**src/rtl/axil_regfile_slave_pkg.sv**
```systemverilog
// ---------------------------------------------------------------------------
// axil_pkg
// Shared definitions for the AXI4-Lite register-file slave and its helpers.
//   RESP_OKAY / RESP_SLVERR : BRESP/RRESP encodings
//   wstate_e                : write-path FSM states
//   rstate_e                : read-path FSM states
// ---------------------------------------------------------------------------
package axil_pkg;

  localparam logic [1:0] RESP_OKAY   = 2'b00;
  localparam logic [1:0] RESP_SLVERR = 2'b10;

  typedef enum logic {
    W_IDLE,
    W_RESP
  } wstate_e;

  typedef enum logic {
    R_IDLE,
    R_DATA
  } rstate_e;

endpackage

```
**src/rtl/axil_regfile_slave_if.sv**
```systemverilog
// ---------------------------------------------------------------------------
// axil_regfile_slave_if
// AXI4-Lite bundle carrying all five channels.
//   Parameters : ADDR_WIDTH, DATA_WIDTH
//   master     : drives AW/W/AR requests and BREADY/RREADY
//   slave      : drives AWREADY/WREADY/ARREADY and the B/R responses
// ---------------------------------------------------------------------------
interface axil_regfile_slave_if #(
  parameter int ADDR_WIDTH = 32,
  parameter int DATA_WIDTH = 32
);

  logic                      AWVALID;
  logic                      AWREADY;
  logic [ADDR_WIDTH-1:0]     AWADDR;
  logic [2:0]                AWPROT;

  logic                      WVALID;
  logic                      WREADY;
  logic [DATA_WIDTH-1:0]     WDATA;
  logic [DATA_WIDTH/8-1:0]   WSTRB;

  logic                      BVALID;
  logic                      BREADY;
  logic [1:0]                BRESP;

  logic                      ARVALID;
  logic                      ARREADY;
  logic [ADDR_WIDTH-1:0]     ARADDR;
  logic [2:0]                ARPROT;

  logic                      RVALID;
  logic                      RREADY;
  logic [DATA_WIDTH-1:0]     RDATA;
  logic [1:0]                RRESP;

  modport master (
    output AWVALID, AWADDR, AWPROT, WVALID, WDATA, WSTRB, BREADY,
           ARVALID, ARADDR, ARPROT, RREADY,
    input  AWREADY, WREADY, BVALID, BRESP, ARREADY, RVALID, RDATA, RRESP
  );

  modport slave (
    input  AWVALID, AWADDR, AWPROT, WVALID, WDATA, WSTRB, BREADY,
           ARVALID, ARADDR, ARPROT, RREADY,
    output AWREADY, WREADY, BVALID, BRESP, ARREADY, RVALID, RDATA, RRESP
  );

endinterface

```
**src/rtl/axil_regfile_slave_wstrb_merge.sv**
```systemverilog
// ---------------------------------------------------------------------------
// axil_wstrb_merge
// Combinational byte-lane merge: every lane whose strobe bit is set takes the
// new write data, every other lane keeps the old register contents.
//   oldData_i    : current register value
//   wData_i      : write data
//   wStrb_i      : byte enables, one per 8-bit lane
//   mergedData_o : resulting register value
// ---------------------------------------------------------------------------
module axil_wstrb_merge #(
  parameter int DATA_WIDTH = 32
) (
  input  logic [DATA_WIDTH-1:0]   oldData_i,
  input  logic [DATA_WIDTH-1:0]   wData_i,
  input  logic [DATA_WIDTH/8-1:0] wStrb_i,
  output logic [DATA_WIDTH-1:0]   mergedData_o
);

  always_comb begin
    mergedData_o = oldData_i;
    for (int i = 0; i < DATA_WIDTH/8; i++) begin
      if (wStrb_i[i]) begin
        mergedData_o[i*8 +: 8] = wData_i[i*8 +: 8];
      end
    end
  end

endmodule

```
**src/rtl/axil_regfile_slave.sv**
```systemverilog
// ---------------------------------------------------------------------------
// axil_regfile_slave
// AXI4-Lite slave terminating all five channels into a bank of NUM_REGS
// registers, with address decode, WSTRB byte-lane writes and OKAY/SLVERR
// responses. Write and read paths are independent FSMs.
//   ACLK    : clock
//   ARESETn : asynchronous active-low reset
//   bus     : AXI4-Lite slave modport (AW, W, B, AR, R channels)
// Parameters: ADDR_WIDTH, DATA_WIDTH (32 or 64), NUM_REGS (power of two,
// >= 2), RESET_VAL.
// Optional build macro AXIL_PROT_CHECK_EN: the upper half of the register
// bank becomes privileged and needs PROT[0]=1, otherwise SLVERR.
// ---------------------------------------------------------------------------
module axil_regfile_slave
  import axil_pkg::*;
#(
  parameter int                    ADDR_WIDTH = 32,
  parameter int                    DATA_WIDTH = 32,
  parameter int                    NUM_REGS   = 16,
  parameter logic [DATA_WIDTH-1:0] RESET_VAL  = '0
) (
  input logic                 ACLK,
  input logic                 ARESETn,
  axil_regfile_slave_if.slave bus
);

  localparam int STRB_W = DATA_WIDTH / 8;
  localparam int LSB    = $clog2(STRB_W);
  localparam int IDX_W  = $clog2(NUM_REGS);

  logic [DATA_WIDTH-1:0] regs_q [NUM_REGS];

  // Write path state
  wstate_e               wState_q, wState_d;
  logic                  awReady_q, awReady_d;
  logic                  wReady_q, wReady_d;
  logic                  awHave_q, awHave_d;
  logic                  wHave_q, wHave_d;
  logic                  bValid_q, bValid_d;
  logic [1:0]            bResp_q, bResp_d;
  logic [ADDR_WIDTH-1:0] awAddr_q, awAddr_d;
  logic [DATA_WIDTH-1:0] wData_q, wData_d;
  logic [STRB_W-1:0]     wStrb_q, wStrb_d;

  // Read path state
  rstate_e               rState_q, rState_d;
  logic                  arReady_q, arReady_d;
  logic                  arHave_q, arHave_d;
  logic                  rValid_q, rValid_d;
  logic [1:0]            rResp_q, rResp_d;
  logic [DATA_WIDTH-1:0] rData_q, rData_d;
  logic [ADDR_WIDTH-1:0] arAddr_q, arAddr_d;

  logic                  regWe;
  logic [IDX_W-1:0]      wIdx;
  logic [IDX_W-1:0]      rIdx;
  logic                  wOk;
  logic                  rOk;
  logic [DATA_WIDTH-1:0] mergedData;

  // An address is in range when every bit above the register index is zero,
  // which is the same as (addr >> LSB) < NUM_REGS for a power-of-two bank.
  assign wIdx = awAddr_q[LSB +: IDX_W];
  assign rIdx = arAddr_q[LSB +: IDX_W];

`ifdef AXIL_PROT_CHECK_EN
  logic awProt0_q, awProt0_d;
  logic arProt0_q, arProt0_d;

  // The top index bit marks the privileged upper half of the bank.
  assign wOk = (awAddr_q[ADDR_WIDTH-1:LSB+IDX_W] == '0) && !(wIdx[IDX_W-1] && !awProt0_q);
  assign rOk = (arAddr_q[ADDR_WIDTH-1:LSB+IDX_W] == '0) && !(rIdx[IDX_W-1] && !arProt0_q);

  always_ff @(posedge ACLK or negedge ARESETn) begin
    if (!ARESETn) begin
      awProt0_q <= 1'b0;
      arProt0_q <= 1'b0;
    end else begin
      awProt0_q <= awProt0_d;
      arProt0_q <= arProt0_d;
    end
  end

  always_comb begin
    awProt0_d = awProt0_q;
    arProt0_d = arProt0_q;
    if (wState_q == W_IDLE && awReady_q && bus.AWVALID) awProt0_d = bus.AWPROT[0];
    if (rState_q == R_IDLE && arReady_q && bus.ARVALID) arProt0_d = bus.ARPROT[0];
  end
`else
  assign wOk = (awAddr_q[ADDR_WIDTH-1:LSB+IDX_W] == '0);
  assign rOk = (arAddr_q[ADDR_WIDTH-1:LSB+IDX_W] == '0);
`endif

  // Sub-word address bits and the PROT fields are intentionally not decoded.
  logic unusedBits;
  assign unusedBits = &{1'b0, bus.AWPROT, bus.ARPROT, awAddr_q[LSB-1:0], arAddr_q[LSB-1:0]};

  axil_wstrb_merge #(
    .DATA_WIDTH (DATA_WIDTH)
  ) u_merge (
    .oldData_i    (regs_q[wIdx]),
    .wData_i      (wData_q),
    .wStrb_i      (wStrb_q),
    .mergedData_o (mergedData)
  );

  // Write FSM next state. AW and W are captured independently; the edge after
  // both are held performs the register update and raises BVALID. The have
  // flags distinguish "captured" from the post-reset cycle where the READYs
  // are still low.
  always_comb begin
    wState_d  = wState_q;
    awReady_d = awReady_q;
    wReady_d  = wReady_q;
    awHave_d  = awHave_q;
    wHave_d   = wHave_q;
    bValid_d  = bValid_q;
    bResp_d   = bResp_q;
    awAddr_d  = awAddr_q;
    wData_d   = wData_q;
    wStrb_d   = wStrb_q;
    regWe     = 1'b0;
    case (wState_q)
      W_IDLE: begin
        if (awHave_q && wHave_q) begin
          regWe     = wOk;
          bValid_d  = 1'b1;
          bResp_d   = wOk ? RESP_OKAY : RESP_SLVERR;
          awHave_d  = 1'b0;
          wHave_d   = 1'b0;
          awReady_d = 1'b0;
          wReady_d  = 1'b0;
          wState_d  = W_RESP;
        end else begin
          if (awReady_q && bus.AWVALID) begin
            awHave_d = 1'b1;
            awAddr_d = bus.AWADDR;
          end
          if (wReady_q && bus.WVALID) begin
            wHave_d = 1'b1;
            wData_d = bus.WDATA;
            wStrb_d = bus.WSTRB;
          end
          awReady_d = !awHave_d;
          wReady_d  = !wHave_d;
        end
      end
      W_RESP: begin
        if (bus.BREADY) begin
          bValid_d  = 1'b0;
          awReady_d = 1'b1;
          wReady_d  = 1'b1;
          wState_d  = W_IDLE;
        end
      end
      default: wState_d = W_IDLE;
    endcase
  end

  always_ff @(posedge ACLK or negedge ARESETn) begin
    if (!ARESETn) begin
      wState_q  <= W_IDLE;
      awReady_q <= 1'b0;
      wReady_q  <= 1'b0;
      awHave_q  <= 1'b0;
      wHave_q   <= 1'b0;
      bValid_q  <= 1'b0;
      bResp_q   <= RESP_OKAY;
      awAddr_q  <= '0;
      wData_q   <= '0;
      wStrb_q   <= '0;
    end else begin
      wState_q  <= wState_d;
      awReady_q <= awReady_d;
      wReady_q  <= wReady_d;
      awHave_q  <= awHave_d;
      wHave_q   <= wHave_d;
      bValid_q  <= bValid_d;
      bResp_q   <= bResp_d;
      awAddr_q  <= awAddr_d;
      wData_q   <= wData_d;
      wStrb_q   <= wStrb_d;
    end
  end

  always_ff @(posedge ACLK or negedge ARESETn) begin
    if (!ARESETn) begin
      for (int i = 0; i < NUM_REGS; i++) begin
        regs_q[i] <= RESET_VAL;
      end
    end else if (regWe) begin
      regs_q[wIdx] <= mergedData;
    end
  end

  // Read FSM next state. The AR handshake only captures the address; the
  // following edge samples the bank, so a write landing on that same edge is
  // not yet visible.
  always_comb begin
    rState_d  = rState_q;
    arReady_d = arReady_q;
    arHave_d  = arHave_q;
    rValid_d  = rValid_q;
    rResp_d   = rResp_q;
    rData_d   = rData_q;
    arAddr_d  = arAddr_q;
    case (rState_q)
      R_IDLE: begin
        if (arHave_q) begin
          rValid_d  = 1'b1;
          rData_d   = rOk ? regs_q[rIdx] : '0;
          rResp_d   = rOk ? RESP_OKAY : RESP_SLVERR;
          arHave_d  = 1'b0;
          arReady_d = 1'b0;
          rState_d  = R_DATA;
        end else if (arReady_q && bus.ARVALID) begin
          arHave_d  = 1'b1;
          arAddr_d  = bus.ARADDR;
          arReady_d = 1'b0;
        end else begin
          arReady_d = 1'b1;
        end
      end
      R_DATA: begin
        if (bus.RREADY) begin
          rValid_d  = 1'b0;
          arReady_d = 1'b1;
          rState_d  = R_IDLE;
        end
      end
      default: rState_d = R_IDLE;
    endcase
  end

  always_ff @(posedge ACLK or negedge ARESETn) begin
    if (!ARESETn) begin
      rState_q  <= R_IDLE;
      arReady_q <= 1'b0;
      arHave_q  <= 1'b0;
      rValid_q  <= 1'b0;
      rResp_q   <= RESP_OKAY;
      rData_q   <= '0;
      arAddr_q  <= '0;
    end else begin
      rState_q  <= rState_d;
      arReady_q <= arReady_d;
      arHave_q  <= arHave_d;
      rValid_q  <= rValid_d;
      rResp_q   <= rResp_d;
      rData_q   <= rData_d;
      arAddr_q  <= arAddr_d;
    end
  end

  assign bus.AWREADY = awReady_q;
  assign bus.WREADY  = wReady_q;
  assign bus.BVALID  = bValid_q;
  assign bus.BRESP   = bResp_q;
  assign bus.ARREADY = arReady_q;
  assign bus.RVALID  = rValid_q;
  assign bus.RDATA   = rData_q;
  assign bus.RRESP   = rResp_q;

endmodule
```
**src/flat_wrapper.sv**
```systemverilog
// flat-port wrapper written by rule: the top's interface ports become plain ports
module axil_regfile_slave_flat import axil_pkg::*;
#(
  parameter int                    ADDR_WIDTH = 32,
  parameter int                    DATA_WIDTH = 32,
  parameter int                    NUM_REGS   = 16,
  parameter logic [DATA_WIDTH-1:0] RESET_VAL  = '0
)
  (ACLK, ARESETn, bus_AWVALID, bus_AWADDR, bus_AWPROT, bus_WVALID, bus_WDATA, bus_WSTRB, bus_BREADY, bus_ARVALID, bus_ARADDR, bus_ARPROT, bus_RREADY, bus_AWREADY, bus_WREADY, bus_BVALID, bus_BRESP, bus_ARREADY, bus_RVALID, bus_RDATA, bus_RRESP);
  axil_regfile_slave_if #(.ADDR_WIDTH(ADDR_WIDTH), .DATA_WIDTH(DATA_WIDTH)) bus_i ();
  input logic ACLK;
  input logic ARESETn;
  input wire logic [$bits(bus_i.AWVALID)-1:0] bus_AWVALID;
  input wire logic [$bits(bus_i.AWADDR)-1:0] bus_AWADDR;
  input wire logic [$bits(bus_i.AWPROT)-1:0] bus_AWPROT;
  input wire logic [$bits(bus_i.WVALID)-1:0] bus_WVALID;
  input wire logic [$bits(bus_i.WDATA)-1:0] bus_WDATA;
  input wire logic [$bits(bus_i.WSTRB)-1:0] bus_WSTRB;
  input wire logic [$bits(bus_i.BREADY)-1:0] bus_BREADY;
  input wire logic [$bits(bus_i.ARVALID)-1:0] bus_ARVALID;
  input wire logic [$bits(bus_i.ARADDR)-1:0] bus_ARADDR;
  input wire logic [$bits(bus_i.ARPROT)-1:0] bus_ARPROT;
  input wire logic [$bits(bus_i.RREADY)-1:0] bus_RREADY;
  output wire logic [$bits(bus_i.AWREADY)-1:0] bus_AWREADY;
  output wire logic [$bits(bus_i.WREADY)-1:0] bus_WREADY;
  output wire logic [$bits(bus_i.BVALID)-1:0] bus_BVALID;
  output wire logic [$bits(bus_i.BRESP)-1:0] bus_BRESP;
  output wire logic [$bits(bus_i.ARREADY)-1:0] bus_ARREADY;
  output wire logic [$bits(bus_i.RVALID)-1:0] bus_RVALID;
  output wire logic [$bits(bus_i.RDATA)-1:0] bus_RDATA;
  output wire logic [$bits(bus_i.RRESP)-1:0] bus_RRESP;
  assign bus_i.AWVALID = bus_AWVALID;
  assign bus_i.AWADDR = bus_AWADDR;
  assign bus_i.AWPROT = bus_AWPROT;
  assign bus_i.WVALID = bus_WVALID;
  assign bus_i.WDATA = bus_WDATA;
  assign bus_i.WSTRB = bus_WSTRB;
  assign bus_i.BREADY = bus_BREADY;
  assign bus_i.ARVALID = bus_ARVALID;
  assign bus_i.ARADDR = bus_ARADDR;
  assign bus_i.ARPROT = bus_ARPROT;
  assign bus_i.RREADY = bus_RREADY;
  assign bus_AWREADY = bus_i.AWREADY;
  assign bus_WREADY = bus_i.WREADY;
  assign bus_BVALID = bus_i.BVALID;
  assign bus_BRESP = bus_i.BRESP;
  assign bus_ARREADY = bus_i.ARREADY;
  assign bus_RVALID = bus_i.RVALID;
  assign bus_RDATA = bus_i.RDATA;
  assign bus_RRESP = bus_i.RRESP;
  axil_regfile_slave #(.ADDR_WIDTH(ADDR_WIDTH), .DATA_WIDTH(DATA_WIDTH), .NUM_REGS(NUM_REGS), .RESET_VAL(RESET_VAL)) u_core (.ACLK(ACLK), .ARESETn(ARESETn), .bus(bus_i));
endmodule
```
**config.mk**
```make
export PLATFORM = ihp-sg13g2
export DESIGN_NAME = axil_regfile_slave_flat
export DESIGN_NICKNAME = d
export VERILOG_FILES = /design/src/rtl/axil_regfile_slave_pkg.sv /design/src/rtl/axil_regfile_slave_if.sv /design/src/rtl/axil_regfile_slave_wstrb_merge.sv /design/src/rtl/axil_regfile_slave.sv /design/src/flat_wrapper.sv
export SDC_FILE = /design/constraint.sdc
export NUM_CORES = 1
export LEC_CHECK = 0
export BUFFER_PORTS_ARGS = -buffer_cell sg13g2_buf_4
export CORE_MARGIN = 22
export CORE_UTILIZATION = 62
export DETAILED_ROUTE_END_ITERATION = 8
export PLACE_DENSITY = 0.84
export SETUP_SLACK_MARGIN = 0.4
export SYNTH_ARGS = -nofsm -noshare
export SYNTH_HDL_FRONTEND = slang
export SYNTH_SLANG_ARGS = --single-unit
export TNS_END_PERCENT = 10
```
**constraint.sdc**
```tcl
create_clock -name ACLK -period 2.05 [get_ports ACLK]
set_input_delay 0.3075 -clock ACLK [delete_from_list [all_inputs] [get_ports ACLK]]
set_output_delay 0.3075 -clock ACLK [all_outputs]
set_load 0.05 [all_outputs]
```
==> impl_table.tex, run 1 <==
\begin{tabular}{lr}
\hline
Metric & Value \\
\hline
\multicolumn{2}{l}{\textbf{Critical path}} \\
\quad Data arrival, critical path & $\sim$2000 ps \\
\quad Minimum setup slack among reg-to-reg paths & approximately 250 ps \\
\quad Critical path peak fanout & 8 \\
\quad Setup Crit Path Kind & reg -> reg \\
\quad CP startpoint & u\_core.awAddr\_q[3]\$\_DFFE\_PN0P\_ \\
\quad Endpoint required time on the critical path & roughly 2300 ps \\
\quad CP endpoint kind & flop \\
\quad RR Endpoint & u\_core.regs\_q[468]\$\_DFFE\_PN0P\_ \\
\quad Depth of the worst register-to-register path & 10 \\
\quad Worst setup SP type & flop \\
\quad Endpoint of the most critical setup path & u\_core.regs\_q[468]\$\_DFFE\_PN0P\_ \\
\quad Startpoint of the worst-slack reg-to-reg timing path & u\_core.awAddr\_q[3]\$\_DFFE\_PN0P\_ \\
\multicolumn{2}{l}{\textbf{Flow run}} \\
\quad Max\_cap viols & 0 \\
\multicolumn{2}{l}{\textbf{Clock tree}} \\
\quad Clock latency reported for the late side of the worst-skew pair & roughly 350 ps \\
\quad Clk Tree Root Cell & sg13g2\_buf\_16 \\
\quad Max H-tree Level & 4 \\
\quad TritonCTS clock tree & built \\
\quad Buffer levels on the longest clock path & 3 \\
\quad Number of sinks handled by clock tree synthesis & between 600 and 700 \\
\quad Clock-pin transition on the worst setup and hold timing paths & around 30 ps \\
\quad Number of CTS-inserted buffers & just under 100 \\
\multicolumn{2}{l}{\textbf{Floorplanning}} \\
\quad Number of standard-cell rows in the floorplan & 87 \\
\quad Placeable core region & 0.109 sq mm \\
\quad Number of well taps & 0 \\
\quad Die outline area & between 0.1 and 0.15 sq mm \\
\quad Number of ports placed on the die boundary & 154 \\
\quad Initial core utilization & between 60 and 70\% \\
\quad Vertical die dimension & about 380 um \\
\quad Overall die width & 376 um \\
\multicolumn{2}{l}{\textbf{Routing}} \\
\quad Average via count per standard cell & just under 8 \\
\quad Overall routed net length & 182000 um \\
\quad Antenna-violating nets left & 0 \\
\quad DRC violation count after routing & 0 \\
\quad Total Metal4 wirelength after detailed routing & 27700 um \\
\quad Initial detailed-routing violation count & a little over 4k \\
\quad Post-route Metal2 wirelength & 78100 um \\
\quad Via count & around 34k \\
\quad Detail Route Metal3 WL & roughly 75000 um \\
\quad Initial DRT Pass Iterations & 6 \\
\quad Per-cell routed wire length & 41.9 um \\
\multicolumn{2}{l}{\textbf{Layout}} \\
\quad Utilization after layout & between 70\% and 80\% \\
\quad Most common cell after layout, fill and taps aside & sg13g2\_nand2\_1 \\
\quad Flip-flop and latch area & approximately 0.032 sq mm \\
\quad Final-layout fill cell count & around 4.2k \\
\quad Final antenna diode count & 0 \\
\quad Net count, final & between 4k and 5k \\
\quad Combined area of the multi-input logic cells & about 0.03 sq mm \\
\quad Synthesis-to-layout area growth & 13.9\% \\
\quad Share of post-route cells with drive strength above 1 & around a fifth \\
\quad Total non-filler cell area in the finished layout & 0.0776 sq mm \\
\quad Commonest cells after routing, fill and taps aside & 900 x sg13g2\_nand2\_1, 646 x sg13g2\_dfrbpq\_1, 590 x sg13g2\_o21ai\_1, 410 x sg13g2\_buf\_1, 228 x sg13g2\_buf\_4 \\
\multicolumn{2}{l}{\textbf{STA}} \\
\quad Count of final setup violators & 0 \\
\quad Setup repair after global routing missed its margin & yes \\
\quad Slew Limit Headroom & between 80 and 90\% \\
\quad Highest clock rate & roughly 0.55 GHz \\
\quad Actual transition at the worst max-transition pin & a little over 400 ps \\
\quad Max-slew violation count & 0 \\
\quad Portion of the clock cycle consumed by the worst path in the final layout & slightly below 90\% \\
\quad Layout Skew & roughly 13 ps \\
\quad WHS & between 100 and 150 ps \\
\quad Pins over their fanout limit & 1 \\
\quad Final Hold Violating Endpoints & 0 \\
\quad Min cycle time layout & 1800 ps \\
\multicolumn{2}{l}{\textbf{Global route}} \\
\quad Congestion Overflow GR & 0 \\
\quad Largest net degree at the start of global routing & 17 \\
\quad Via count of the first global-routing pass & 31.3k \\
\quad Initial antenna violation count & 0 \\
\quad Global-route wire length before repair & 255000 um \\
\quad GRT Util Overall & 15.6\% \\
\multicolumn{2}{l}{\textbf{Worst hold path}} \\
\quad Number of cells on the worst hold path & 2 \\
\quad Min-Delay Startpoint & bus\_BREADY \\
\quad Path class of the lowest-slack min-delay path & in -> reg \\
\multicolumn{2}{l}{\textbf{Synthesis}} \\
\quad Sequential area share after synthesis & between 40\% and 50\% \\
\quad Yosys reg bits & $\sim$650 \\
\quad Cell count after synthesis & $\sim$3.7k \\
\quad Synth Area per Inst & roughly 18 sq um \\
\quad Unique cell type count in the Yosys netlist & 31 \\
\quad Synthesized cell area & between 0.06 and 0.07 sq mm \\
\quad Count of yosys warnings during synthesis & 1 \\
\multicolumn{2}{l}{\textbf{Power}} \\
\quad Leakage & $\sim$2700 nW \\
\quad Worst-case vdd ir drop & approximately 17000 uV \\
\quad P per Cell Area & between 600 and 700 mW/mm\^{}2 \\
\quad Overall power after layout & 0.0466 W \\
\multicolumn{2}{l}{\textbf{Placement}} \\
\quad Buffers added on ports & about 140 \\
\quad Routability congestion estimate from global placement & 0.551 \\
\quad Half-perimeter wire length after detailed placement & between 100000 and 150000 um \\
\quad Placement Cell Area & 0.0698 sq mm \\
\multicolumn{2}{l}{\textbf{Run status}} \\
\quad Run status & finished with violations \\
\quad Violations in the final reports & max-fanout violations \\
\hline
\end{tabular}
==> cells by family (layout without fill, tap and decap cells) <==
| family | after synthesis | after routing | synth area share, % |
|---|---|---|---|
| buf+inv | 471 | 1085 | 9.83 |
| flops | 652 | 652 | 46.9 |
| simple gates | 1471 | 1471 | 18.0 |
| compound gates | 760 | 760 | 10.4 |
| other cells | 1 | 2 | 0.0107 |
| mux | 384 | 384 | 14.9 |
==> through the flow <==
stage	std cells	setup slack [ps]	TNS (ps)
finish	4354	247	0
global route	4354	188	0
CTS	4314	316	0
detailed placement	4153	-11.7	-53.2
global placement	4153	9.74	0
floorplan	3740	605	0
==> layer usage <==
layer	global-route usage, %	share of wire, %
Metal3	23.7	41
Metal4	2.63	15
Metal2	37.6	43
Metal5	0.108	0.90
==> cell type report <==
| type | instances | area share [%] |
|---|---|---|
| Sequential cell | 652 | 41.2 |
| Timing Repair Buffer | 927 | 13.4 |
| Multi-Input combinational cell | 2615 | 38.5 |
| Clock inverter | 1 | 0.0140 |
| Clock buffer | 113 | 6.60 |
| Inverter | 44 | 0.309 |
| Tie cell | 2 | 0.0187 |
==> repair_timing <==
action	in CTS	in global routing
endpoints found under the setup margin	513	524
pin swaps	36	41
gates resized for setup	185	172
setup buffers	47	40
hold buffers	0	0
==> synthesized netlist by cell type <==
cell type	n	area (sq um)
sg13g2_nor3_2	4	65.3
sg13g2_or2_1	1	9.07
sg13g2_mux2_1	224	4060
sg13g2_nand4_1	19	207
sg13g2_nor4_2	16	348
sg13g2_nor3_1	21	191
sg13g2_nand2_1	911	6610
sg13g2_inv_1	44	240
sg13g2_mux4_1	160	6100
sg13g2_a21oi_1	71	644
sg13g2_buf_8	64	1510
sg13g2_dfrbpq_1	652	31900
sg13g2_nor2b_1	71	644
sg13g2_o21ai_1	590	5350
sg13g2_tielo	1	7.26
sg13g2_or4_1	5	72.6
sg13g2_nand3b_1	1	12.7
sg13g2_nor4_1	54	588
sg13g2_and4_1	2	29.0
sg13g2_a22oi_1	98	1060
sg13g2_buf_16	31	1410
sg13g2_buf_1	81	588
sg13g2_a21o_1	1	12.7
sg13g2_nor2_1	94	682
sg13g2_nand2_2	181	1970
sg13g2_buf_4	124	1800
sg13g2_and2_1	4	36.3
sg13g2_nand2b_1	49	445
sg13g2_buf_2	127	1150
sg13g2_nand3_1	35	318
sg13g2_and3_1	3	38.1
==> registers in the layout (all words and copies together) (netlist names) <==
signal              count
u_core.bus.BRESP        1
u_core.rState_q         1
u_core.wHave_q          1
u_core.awAddr_q        30
u_core.wData_q         32
u_core.wStrb_q          4
u_core.bus.BVALID       1
u_core.awHave_q         1
u_core.bus.ARREADY      1
u_core.bus.RDATA       32
u_core.bus.RVALID       1
u_core.bus.AWREADY      1
u_core.bus.RRESP        1
u_core.wState_q         1
u_core.bus.WREADY       1
u_core.arHave_q         1
u_core.arAddr_q        30
u_core.regs_q         512
==> power breakdown <==
group	internal, W	switching (W)
Combinational	0.00735	0.00805
Sequential	0.0187	0.000521
Clock	0.00800	0.00405
==> critical path, cell delays in order (launching register included) <==
cell	delay [ps]
sg13g2_dfrbpq_2	220
sg13g2_buf_8	110
sg13g2_buf_2	130
sg13g2_buf_2	170
sg13g2_buf_4	170
sg13g2_mux4_1	160
sg13g2_nor2_1	80
sg13g2_nor3_1	80
sg13g2_nor4_2	230
sg13g2_buf_2	180
sg13g2_o21ai_1	120
==> worst min path at each step <==
stage / end / slack, ps
finish: u_core.bus.BVALID$_DFFE_PN0P_ / 130
global route: u_core.rState_q$_DFF_PN0_ / 60
CTS: u_core.wData_q[4]$_DFFE_PN0P_ / 60
detailed placement: u_core.bus.RRESP[1]$_DFFE_PN0P_ / 290
global placement: u_core.regs_q[17]$_DFFE_PN0P_ / 280
floorplan: u_core.regs_q[383]$_DFFE_PN0P_ / 270
(Power assumes the default switching activity.)
==> run 2: changes to the inputs <==
--- a/config.mk
+++ b/config.mk
@@ -9,7 +9,7 @@
 export CORE_MARGIN = 22
 export CORE_UTILIZATION = 62
 export DETAILED_ROUTE_END_ITERATION = 8
-export PLACE_DENSITY = 0.84
+export PLACE_DENSITY_LB_ADDON = 0.08
 export SETUP_SLACK_MARGIN = 0.4
 export SYNTH_ARGS = -nofsm -noshare
 export SYNTH_HDL_FRONTEND = slang
==> impl_table.tex, run 2 (same netlist as run 1, synthesis figures left out) <==
\begin{tabular}{lr}
\hline
Metric & Value \\
\hline
\multicolumn{2}{l}{\textbf{STA}} \\
\quad Layout Skew & 32.4 ps (+19.1 ps) \\
\quad Count of final setup violators & 0 (unchanged) \\
\quad Min cycle time layout & 1840 ps (+34.2 ps) \\
\quad Actual transition at the worst max-transition pin & 407 ps (-8.79 ps) \\
\quad Highest clock rate & 0.544 GHz (-1.9\%) \\
\quad Max-slew violation count & 0 (unchanged) \\
\quad Setup TNS Final & 0 ps (unchanged) \\
\quad Portion of the clock cycle consumed by the worst path in the final layout & 89.6\% (+1.7 points) \\
\quad Pins over their fanout limit & 1 (unchanged) \\
\quad Slew Limit Headroom & 83.8\% (+0.35 points) \\
\quad Final Hold Violating Endpoints & 0 (unchanged) \\
\quad Setup repair after global routing missed its margin & yes \\
\multicolumn{2}{l}{\textbf{Layout}} \\
\quad Most common cell after layout, fill and taps aside & sg13g2\_nand2\_1 \\
\quad Final-layout fill cell count & 4659 (+11\%) \\
\quad Flip-flop count of the largest register after layout & 512 (unchanged) \\
\quad Share of post-route cells with drive strength above 1 & 19.9\% (-0.39 points) \\
\quad Synthesis-to-layout area growth & 14.9\% \\
\quad Net count, final & 4498 (+0.99\%) \\
\quad Commonest cells after routing, fill and taps aside & 900 x sg13g2\_nand2\_1, 644 x sg13g2\_dfrbpq\_1, 590 x sg13g2\_o21ai\_1, 458 x sg13g2\_buf\_1 \\
\quad Total non-filler cell area in the finished layout & 0.0783 sq mm (+0.85\%) \\
\quad Final antenna diode count & 0 (unchanged) \\
\quad Register containing the most flip-flops in the final layout & u\_core.regs\_q \\
\multicolumn{2}{l}{\textbf{Clock tree}} \\
\quad Clk Tree Root Cell & sg13g2\_buf\_16 \\
\quad Number of sinks handled by clock tree synthesis & 652 (unchanged) \\
\quad Clock-pin transition on the worst setup and hold timing paths & 30 ps (about the same) \\
\quad Max H-tree Level & 4 (unchanged) \\
\quad Buffer levels on the longest clock path & 3 (unchanged) \\
\quad Number of CTS-inserted buffers & 99 (unchanged) \\
\quad Clock latency reported for the late side of the worst-skew pair & 370 ps (+20 ps) \\
\quad TritonCTS clock tree & built \\
\multicolumn{2}{l}{\textbf{Floorplanning}} \\
\quad Overall die width & 376 um (unchanged) \\
\quad Initial core utilization & 62.6\% (unchanged) \\
\quad Vertical die dimension & 376 um (unchanged) \\
\quad Placeable core region & 0.109 sq mm (unchanged) \\
\quad Number of well taps & 0 (unchanged) \\
\quad Die outline area & 0.141 sq mm (unchanged) \\
\quad Number of ports placed on the die boundary & 154 (unchanged) \\
\quad Number of standard-cell rows in the floorplan & 87 (unchanged) \\
\multicolumn{2}{l}{\textbf{Global route}} \\
\quad GRT Util Overall & 15.6\% (+0.029 points) \\
\quad Global-route wire length before repair & 253000 um (-0.76\%) \\
\quad Congestion Overflow GR & 0 (unchanged) \\
\quad Largest net degree at the start of global routing & 17 (unchanged) \\
\quad Initial antenna violation count & 0 (unchanged) \\
\quad Via count of the first global-routing pass & 31.0k (-0.66\%) \\
\multicolumn{2}{l}{\textbf{Placement}} \\
\quad Half-perimeter wire length after detailed placement & 130000 um (+5.2\%) \\
\quad Placement Cell Area & 0.0703 sq mm (+0.68\%) \\
\quad Routability congestion estimate from global placement & 0.534 (-3.0\%) \\
\quad Buffers added on ports & 141 (unchanged) \\
\multicolumn{2}{l}{\textbf{Critical path}} \\
\quad Endpoint required time on the critical path & 2280 ps (+20 ps) \\
\quad Setup Crit Path Kind & reg -> reg \\
\quad CP startpoint & u\_core.awAddr\_q[6]\$\_DFFE\_PN0P\_ \\
\quad RR Endpoint & u\_core.regs\_q[327]\$\_DFFE\_PN0P\_ \\
\quad Data arrival, critical path & 2070 ps (+60 ps) \\
\quad Depth of the worst register-to-register path & 8 (-2) \\
\quad CP endpoint kind & flop \\
\quad Startpoint of the worst-slack reg-to-reg timing path & u\_core.awAddr\_q[6]\$\_DFFE\_PN0P\_ \\
\quad Endpoint of the most critical setup path & u\_core.regs\_q[327]\$\_DFFE\_PN0P\_ \\
\quad Critical path peak fanout & 7 (-1) \\
\quad Worst setup SP type & flop \\
\quad Minimum setup slack among reg-to-reg paths & 210 ps (-30 ps) \\
\multicolumn{2}{l}{\textbf{Power}} \\
\quad P per Cell Area & 593 mW/mm\^{}2 (-1.3\%) \\
\quad Fraction of power spent switching nets & 26.8\% (-0.27 points) \\
\quad Share of power burned in registers & 41.5\% (+0.4 points) \\
\quad Part of the power in combinational logic & 32.6\% (-0.4 points) \\
\quad Design internal power & 0.0340 W (-0.11\%) \\
\quad Net load switching power & 0.0124 W (-1.5\%) \\
\quad Clock share of power & 25.9\% (about the same) \\
\quad Leakage & 2520 nW (-4.8\%) \\
\quad Worst-case vdd ir drop & 17600 uV (+3.6\%) \\
\multicolumn{2}{l}{\textbf{Routing}} \\
\quad Average via count per standard cell & 7.42 (-5.9\%) \\
\quad Initial detailed-routing violation count & 2779 (-32\%) \\
\quad Per-cell routed wire length & 40.2 um (-4.0\%) \\
\quad Post-route Metal2 wirelength & 82000 um (+5.1\%) \\
\quad DRC violation count after routing & 0 (unchanged) \\
\quad Antenna-violating nets left & 0 (unchanged) \\
\quad Initial DRT Pass Iterations & 5 (-1) \\
\quad Via count & 32.7k (-4.9\%) \\
\quad Total Metal4 wirelength after detailed routing & 15100 um (-46\%) \\
\quad Overall routed net length & 177000 um (-3.1\%) \\
\quad Detail Route Metal3 WL & 78700 um (+5.0\%) \\
\multicolumn{2}{l}{\textbf{Run status}} \\
\quad Run status & finished with violations \\
\quad Violations in the final reports & max-fanout violations \\
\multicolumn{2}{l}{\textbf{Flow run}} \\
\quad Max\_cap viols & 0 (unchanged) \\
\multicolumn{2}{l}{\textbf{Worst hold path}} \\
\quad Path class of the lowest-slack min-delay path & in -> reg \\
\hline
\end{tabular}
## run 2: layout make-up
| type | count | area (sq um) | share of cell area, % |
|---|---|---|---|
| Tie cell | 2 | 14.5 | 0.0185 |
| Multi-Input combinational cell | 2615 | 29800 | 38.1 |
| Inverter | 44 | 240 | 0.306 |
| Timing Repair Buffer | 971 | 11100 | 14.2 |
| Sequential cell | 652 | 32000 | 40.8 |
| Clock buffer | 113 | 5130 | 6.55 |
| Clock inverter | 1 | 10.9 | 0.0139 |
## run 2: routing by layer
metal	global-route usage, %	vias up	part of all wire, %
Metal5	0.127	-	0.54
Metal3	25.1	2003	45
Metal4	1.08	47	8.5
Metal2	37.6	15800	46
Metal1	-	14800	-
## run 2: worst min-delay path by stage
stage                                   startpoint                               to  cells past startpoint
floorplan           u_core.regs_q[383]$_DFFE_PN0P_   u_core.regs_q[383]$_DFFE_PN0P_                      2
global placement    u_core.regs_q[119]$_DFFE_PN0P_   u_core.regs_q[119]$_DFFE_PN0P_                      2
detailed placement  u_core.regs_q[144]$_DFFE_PN0P_   u_core.regs_q[144]$_DFFE_PN0P_                      2
CTS                                     bus_RREADY    u_core.bus.RVALID$_DFFE_PN0P_                      2
global route                        bus_ARADDR[23]  u_core.arAddr_q[23]$_DFFE_PN0P_                      2
finish                                  bus_BREADY    u_core.bus.BVALID$_DFFE_PN0P_                      2
## run 2: power groups by stage
stage / Sequential [W] / Combinational (W) / Clock (W)
after floorplan: 0.0191 / 0.0109 / 0
after global placement: 0.0194 / 0.0138 / 0
after detailed placement: 0.0194 / 0.0140 / 0
after CTS: 0.0192 / 0.0144 / 0.0120
after global routing: 0.0193 / 0.0158 / 0.0125
final: 0.0192 / 0.0151 / 0.0120
## run 2: metrics by stage
stage	util (%)	hold WS, ps	instances	total power (W)	worst slack [ps]
6_report	71.9	131	4398	0.0464	213
5_1_grt	71.9	15.1	4398	0.0476	183
4_1_cts	70.2	56.2	4316	0.0457	310
3_5_place_dp	64.6	289	4168	0.0335	10.3
3_3_place_gp	64.6	282	4168	0.0332	1.33
2_1_floorplan	-	270	3740	0.0300	605
## run 2: repair_timing
action,CTS,global route
gates resized for setup,115,164
setup endpoints to repair,537,504
hold endpoints to repair,0,1
hold buffers,0,1
setup buffers,34,81
pin swaps,20,44
## run 2: critical path, stage by stage (launching register included)
cell and delay [ps]:
sg13g2_dfrbpq_1 180, sg13g2_or4_1 240, sg13g2_or4_2 350, sg13g2_buf_8 130
sg13g2_nor4_2 300, sg13g2_buf_8 170, sg13g2_buf_1 180, sg13g2_nand2_1 100
sg13g2_o21ai_1 90
==> run 3: changes to the inputs <==
--- a/config.mk
+++ b/config.mk
@@ -7,11 +7,12 @@
 export LEC_CHECK = 0
 export BUFFER_PORTS_ARGS = -buffer_cell sg13g2_buf_4
 export CORE_MARGIN = 22
-export CORE_UTILIZATION = 62
+export CORE_UTILIZATION = 66
 export DETAILED_ROUTE_END_ITERATION = 8
 export PLACE_DENSITY_LB_ADDON = 0.08
 export SETUP_SLACK_MARGIN = 0.4
 export SYNTH_ARGS = -nofsm -noshare
 export SYNTH_HDL_FRONTEND = slang
+export SYNTH_HIERARCHICAL = 1
 export SYNTH_SLANG_ARGS = --single-unit
 export TNS_END_PERCENT = 10
==> constraint.sdc (replaced) <==
create_clock -name ACLK -period 2.3 [get_ports ACLK]
set_input_delay 0.345 -clock ACLK [delete_from_list [all_inputs] [get_ports ACLK]]
set_output_delay 0.345 -clock ACLK [all_outputs]
set_load 0.05 [all_outputs]
==> impl_table.tex, run 3 <==
\begin{tabular}{lr}
\hline
Metric & Value \\
\hline
\multicolumn{2}{l}{\textbf{Run status}} \\
\quad Run status & finished with violations \\
\quad Violations in the final reports & max-fanout violations \\
\multicolumn{2}{l}{\textbf{STA}} \\
\quad Layout Skew & 7.86 ps (-24.5 ps) \\
\quad Setup TNS Final & 0 ps (unchanged) \\
\quad WHS & 162 ps (+31.0 ps) \\
\quad Min cycle time layout & 1910 ps (+70.7 ps) \\
\quad Max-slew violation count & 0 (unchanged) \\
\quad Pins over their fanout limit & 1 (unchanged) \\
\quad Setup repair after global routing missed its margin & yes \\
\quad Highest clock rate & 0.524 GHz (-3.7\%) \\
\quad Slew Limit Headroom & 73.5\% (-10 points) \\
\quad Count of final setup violators & 0 (unchanged) \\
\quad Portion of the clock cycle consumed by the worst path in the final layout & 83.0\% (-6.7 points) \\
\quad Final Hold Violating Endpoints & 0 (unchanged) \\
\quad Actual transition at the worst max-transition pin & 663 ps (+257 ps) \\
\multicolumn{2}{l}{\textbf{Power}} \\
\quad Worst-case vdd ir drop & 8650 uV (-51\%) \\
\quad P per Cell Area & 553 mW/mm\^{}2 (-6.8\%) \\
\quad Leakage & 2110 nW (-17\%) \\
\multicolumn{2}{l}{\textbf{Synthesis}} \\
\quad Fraction of synthesized cell area in xor and xnor cells & 0\% (unchanged) \\
\quad Leading cell type by number of instances after synthesis & sg13g2\_mux2\_1 \\
\quad Flip-flop cell with the highest count after synthesis & sg13g2\_dfrbpq\_1 \\
\quad Unique cell type count in the Yosys netlist & 35 (+13\%) \\
\quad Biggest area contributors in the synthesized netlist & sg13g2\_dfrbpq\_1 51\%, sg13g2\_mux2\_1 20\%, sg13g2\_mux4\_1 13\% \\
\quad Post-synthesis share of cell area spent on and, or, nand and nor gates & 4.15\% (-14 points) \\
\quad Library cell with the largest summed area after synthesis & sg13g2\_dfrbpq\_1 \\
\quad Sequential area share after synthesis & 51.3\% (+4.4 points) \\
\quad Synth Area per Inst & 26.8 sq um (+47\%) \\
\quad Share of cell area taken by muxes after synthesis & 35.4\% (+21 points) \\
\quad Commonest cells in the synthesized netlist & 699 x sg13g2\_mux2\_1, 652 x sg13g2\_dfrbpq\_1, 215 x sg13g2\_mux4\_1 \\
\quad Yosys reg bits & 652 (unchanged) \\
\quad Dominant combinational cell family by area after synthesis & multiplexers \\
\quad Synthesized cell area & 0.0623 sq mm (-8.6\%) \\
\quad Count of yosys warnings during synthesis & 5 (+4) \\
\quad Post-synth top area share & 51.3\% (+4.4 points) \\
\quad Complex-gate fraction of the synthesized area & 3.08\% (-7.3 points) \\
\quad Cell count after synthesis & 2325 (-38\%) \\
\multicolumn{2}{l}{\textbf{Global route}} \\
\quad Largest net degree at the start of global routing & 17 (unchanged) \\
\quad Congestion Overflow GR & 0 (unchanged) \\
\quad Global-route wire length before repair & 188000 um (-26\%) \\
\quad GRT Util Overall & 13.3\% (-2.3 points) \\
\quad Via count of the first global-routing pass & 23.0k (-26\%) \\
\quad Initial antenna violation count & 0 (unchanged) \\
\multicolumn{2}{l}{\textbf{Critical path}} \\
\quad Library cell contributing the largest single delay on the critical path & sg13g2\_nand4\_1 \\
\quad Crit path depth & 6 (-2) \\
\quad Crit-path most repeated cell & sg13g2\_nor4\_2 \\
\quad Minimum setup slack among reg-to-reg paths & 390 ps (+180 ps) \\
\quad Largest stage delay on the critical path & 410 ps (+60 ps) \\
\quad Critical path peak fanout & 7 (unchanged) \\
\quad Data arrival, critical path & 2130 ps (+60 ps) \\
\quad Sequence of cells on the critical path & nor4\_2 -> nand4\_1 -> nor4\_2 -> buf\_2 -> buf\_1 -> mux2\_1 \\
\quad Endpoint required time on the critical path & 2530 ps (+250 ps) \\
\quad Crit path buf inv count & 2 (-1) \\
\quad Setup Crit Path Kind & reg -> reg \\
\quad CP endpoint kind & flop \\
\quad Worst setup SP type & flop \\
\quad Family with the most delay on the worst path & simple AND/OR/NAND/NOR gates \\
\quad Depth of the worst register-to-register path & 6 (-2) \\
\multicolumn{2}{l}{\textbf{Routing}} \\
\quad Initial detailed-routing violation count & 1315 (-53\%) \\
\quad Via count & 22.0k (-33\%) \\
\quad Initial DRT Pass Iterations & 5 (unchanged) \\
\quad Overall routed net length & 127000 um (-28\%) \\
\quad Antenna-violating nets left & 0 (unchanged) \\
\quad DRC violation count after routing & 0 (unchanged) \\
\quad Per-cell routed wire length & 45.6 um (+13\%) \\
\quad Average via count per standard cell & 7.86 (+5.9\%) \\
\multicolumn{2}{l}{\textbf{Layout}} \\
\quad Register containing the most flip-flops in the final layout & u\_core/regs\_q \\
\quad Net count, final & 2893 (-36\%) \\
\quad Synthesis-to-layout area growth & 12.2\% \\
\quad Most common cell after layout, fill and taps aside & sg13g2\_mux2\_1 \\
\quad Share of post-route cells with drive strength above 1 & 16.6\% (-3.3 points) \\
\quad Flip-flop count of the largest register after layout & 512 (unchanged) \\
\quad Commonest cells after routing, fill and taps aside & 699 x sg13g2\_mux2\_1, 651 x sg13g2\_dfrbpq\_1, 358 x sg13g2\_buf\_1, 215 x sg13g2\_mux4\_1, 156 x sg13g2\_buf\_4 \\
\quad Final antenna diode count & 0 (unchanged) \\
\multicolumn{2}{l}{\textbf{Flow run}} \\
\quad Max\_cap viols & 0 (unchanged) \\
\multicolumn{2}{l}{\textbf{Clock tree}} \\
\quad Number of buffers added to fix hold violations after cts & 0 (unchanged) \\
\quad Buffer levels on the longest clock path & 3 (unchanged) \\
\quad Clk Tree Root Cell & sg13g2\_buf\_16 \\
\quad Clock-pin transition on the worst setup and hold timing paths & 20 ps (about the same) \\
\quad Max H-tree Level & 4 (unchanged) \\
\quad Clock latency reported for the late side of the worst-skew pair & 350 ps (-20 ps) \\
\quad Number of CTS-inserted buffers & 99 (unchanged) \\
\quad TritonCTS clock tree & built \\
\quad Number of sinks handled by clock tree synthesis & 652 (unchanged) \\
\multicolumn{2}{l}{\textbf{Worst hold path}} \\
\quad Number of cells on the worst hold path & 2 (unchanged) \\
\quad Path class of the lowest-slack min-delay path & in -> reg \\
\multicolumn{2}{l}{\textbf{Floorplanning}} \\
\quad Number of standard-cell rows in the floorplan & 81 (-6.9\%) \\
\quad Number of well taps & 0 (unchanged) \\
\quad Die outline area & 0.123 sq mm (-13\%) \\
\quad Overall die width & 351 um (-6.5\%) \\
\quad Initial core utilization & 66.3\% (+3.8 points) \\
\quad Vertical die dimension & 351 um (-6.5\%) \\
\quad Placeable core region & 0.0939 sq mm (-14\%) \\
\quad Number of ports placed on the die boundary & 154 (unchanged) \\
\multicolumn{2}{l}{\textbf{Placement}} \\
\quad Half-perimeter wire length after detailed placement & 94100 um (-27\%) \\
\quad Buffers added on ports & 141 (unchanged) \\
\quad Routability congestion estimate from global placement & 0.509 (-4.7\%) \\
\hline
\end{tabular}
-- run 3: changes by cell type after synthesis, moves of 86 or more --
cell,change
sg13g2_nor2_1,-86
sg13g2_buf_2,-103
sg13g2_mux2_1,+475
sg13g2_nand2_1,-839
sg13g2_buf_4,-104
sg13g2_nand2_2,-180
sg13g2_o21ai_1,-578
-- run 3: logic make-up after synthesis --
family / after synthesis
compound gates: 161
buf+inv: 283
flops: 652
mux: 974
other cells: 1
simple gates: 254
-- run 3: power breakdown --
| group | switching, W | internal [W] | total (W) |
|---|---|---|---|
| clock | 0.00347 | 0.00712 | 0.0106 |
| sequential | 0.000505 | 0.0166 | 0.0171 |
| combinational | 0.00461 | 0.00628 | 0.0109 |
| total | 0.00859 | 0.0300 | 0.0386 |
-- run 3: final cells by class --
class                      instances  area (sq um)
inverter                          10          54.4
timing repair buffer             626          6160
multi-input combinational       1389         26600
clock buffer                     113          5130
sequential                       652         31900
fill                            3355         24000
tie                                2          14.5
clock inverter                     1          10.9
-- run 3: timing repair --
item | CTS | global route
setup buffers | 3 | 6
cloned | 0 | 0
endpoints found under the setup margin | 282 | 454
pin swaps | 2 | 4
hold endpoints to repair | 0 | 0
resized for setup | 1 | 18
-- run 3: worst reg2reg max path: stages (launching register included) --
cell and delay (ps):
sg13g2_dfrbpq_1 190, sg13g2_nor4_2 260, sg13g2_nand4_1 410, sg13g2_nor4_2 160, sg13g2_buf_2 230, sg13g2_buf_1 310, sg13g2_mux2_1 240
-- run 3: worst paths after layout --
check	end	from
min reg2reg	u_core/bus.RDATA[6]$_DFFE_PN0P_	u_core/bus.RDATA[6]$_DFFE_PN0P_
min in group asynchronous	u_core/awHave_q$_DFFE_PN0N_	ARESETn
min	u_core/wState_q$_DFF_PN0_	bus_BREADY
max	u_core/regs_q[114]$_DFFE_PN0P_	u_core/awAddr_q[8]$_DFFE_PN0P_
max reg2reg	u_core/regs_q[114]$_DFFE_PN0P_	u_core/awAddr_q[8]$_DFFE_PN0P_
max in group asynchronous	u_core/bus.RDATA[27]$_DFFE_PN0P_	ARESETn
-- run 3: per-layer routing --
metal / up-vias / wire, um / track usage [%]
Metal1: 10500 / - / -
Metal2: 10900 / 64200 / 32.2
Metal3: 603 / 58200 / 21.7
Metal4: 15 / 4760 / 0.493
Metal5: - / 155 / 0
-- run 3: per-stage QoR --
step	area (sq um)	worst slack (ps)	std cells	util, %	power, W
6_report	69900	392	2793	74.4	0.0386
5_1_grt	69900	269	2793	74.4	0.0396
4_1_cts	69800	247	2787	74.3	0.0385
3_5_place_dp	64600	154	2670	68.8	0.0280
3_3_place_gp	64600	222	2670	68.8	0.0279
2_1_floorplan	62300	552	2326	-	0.0256
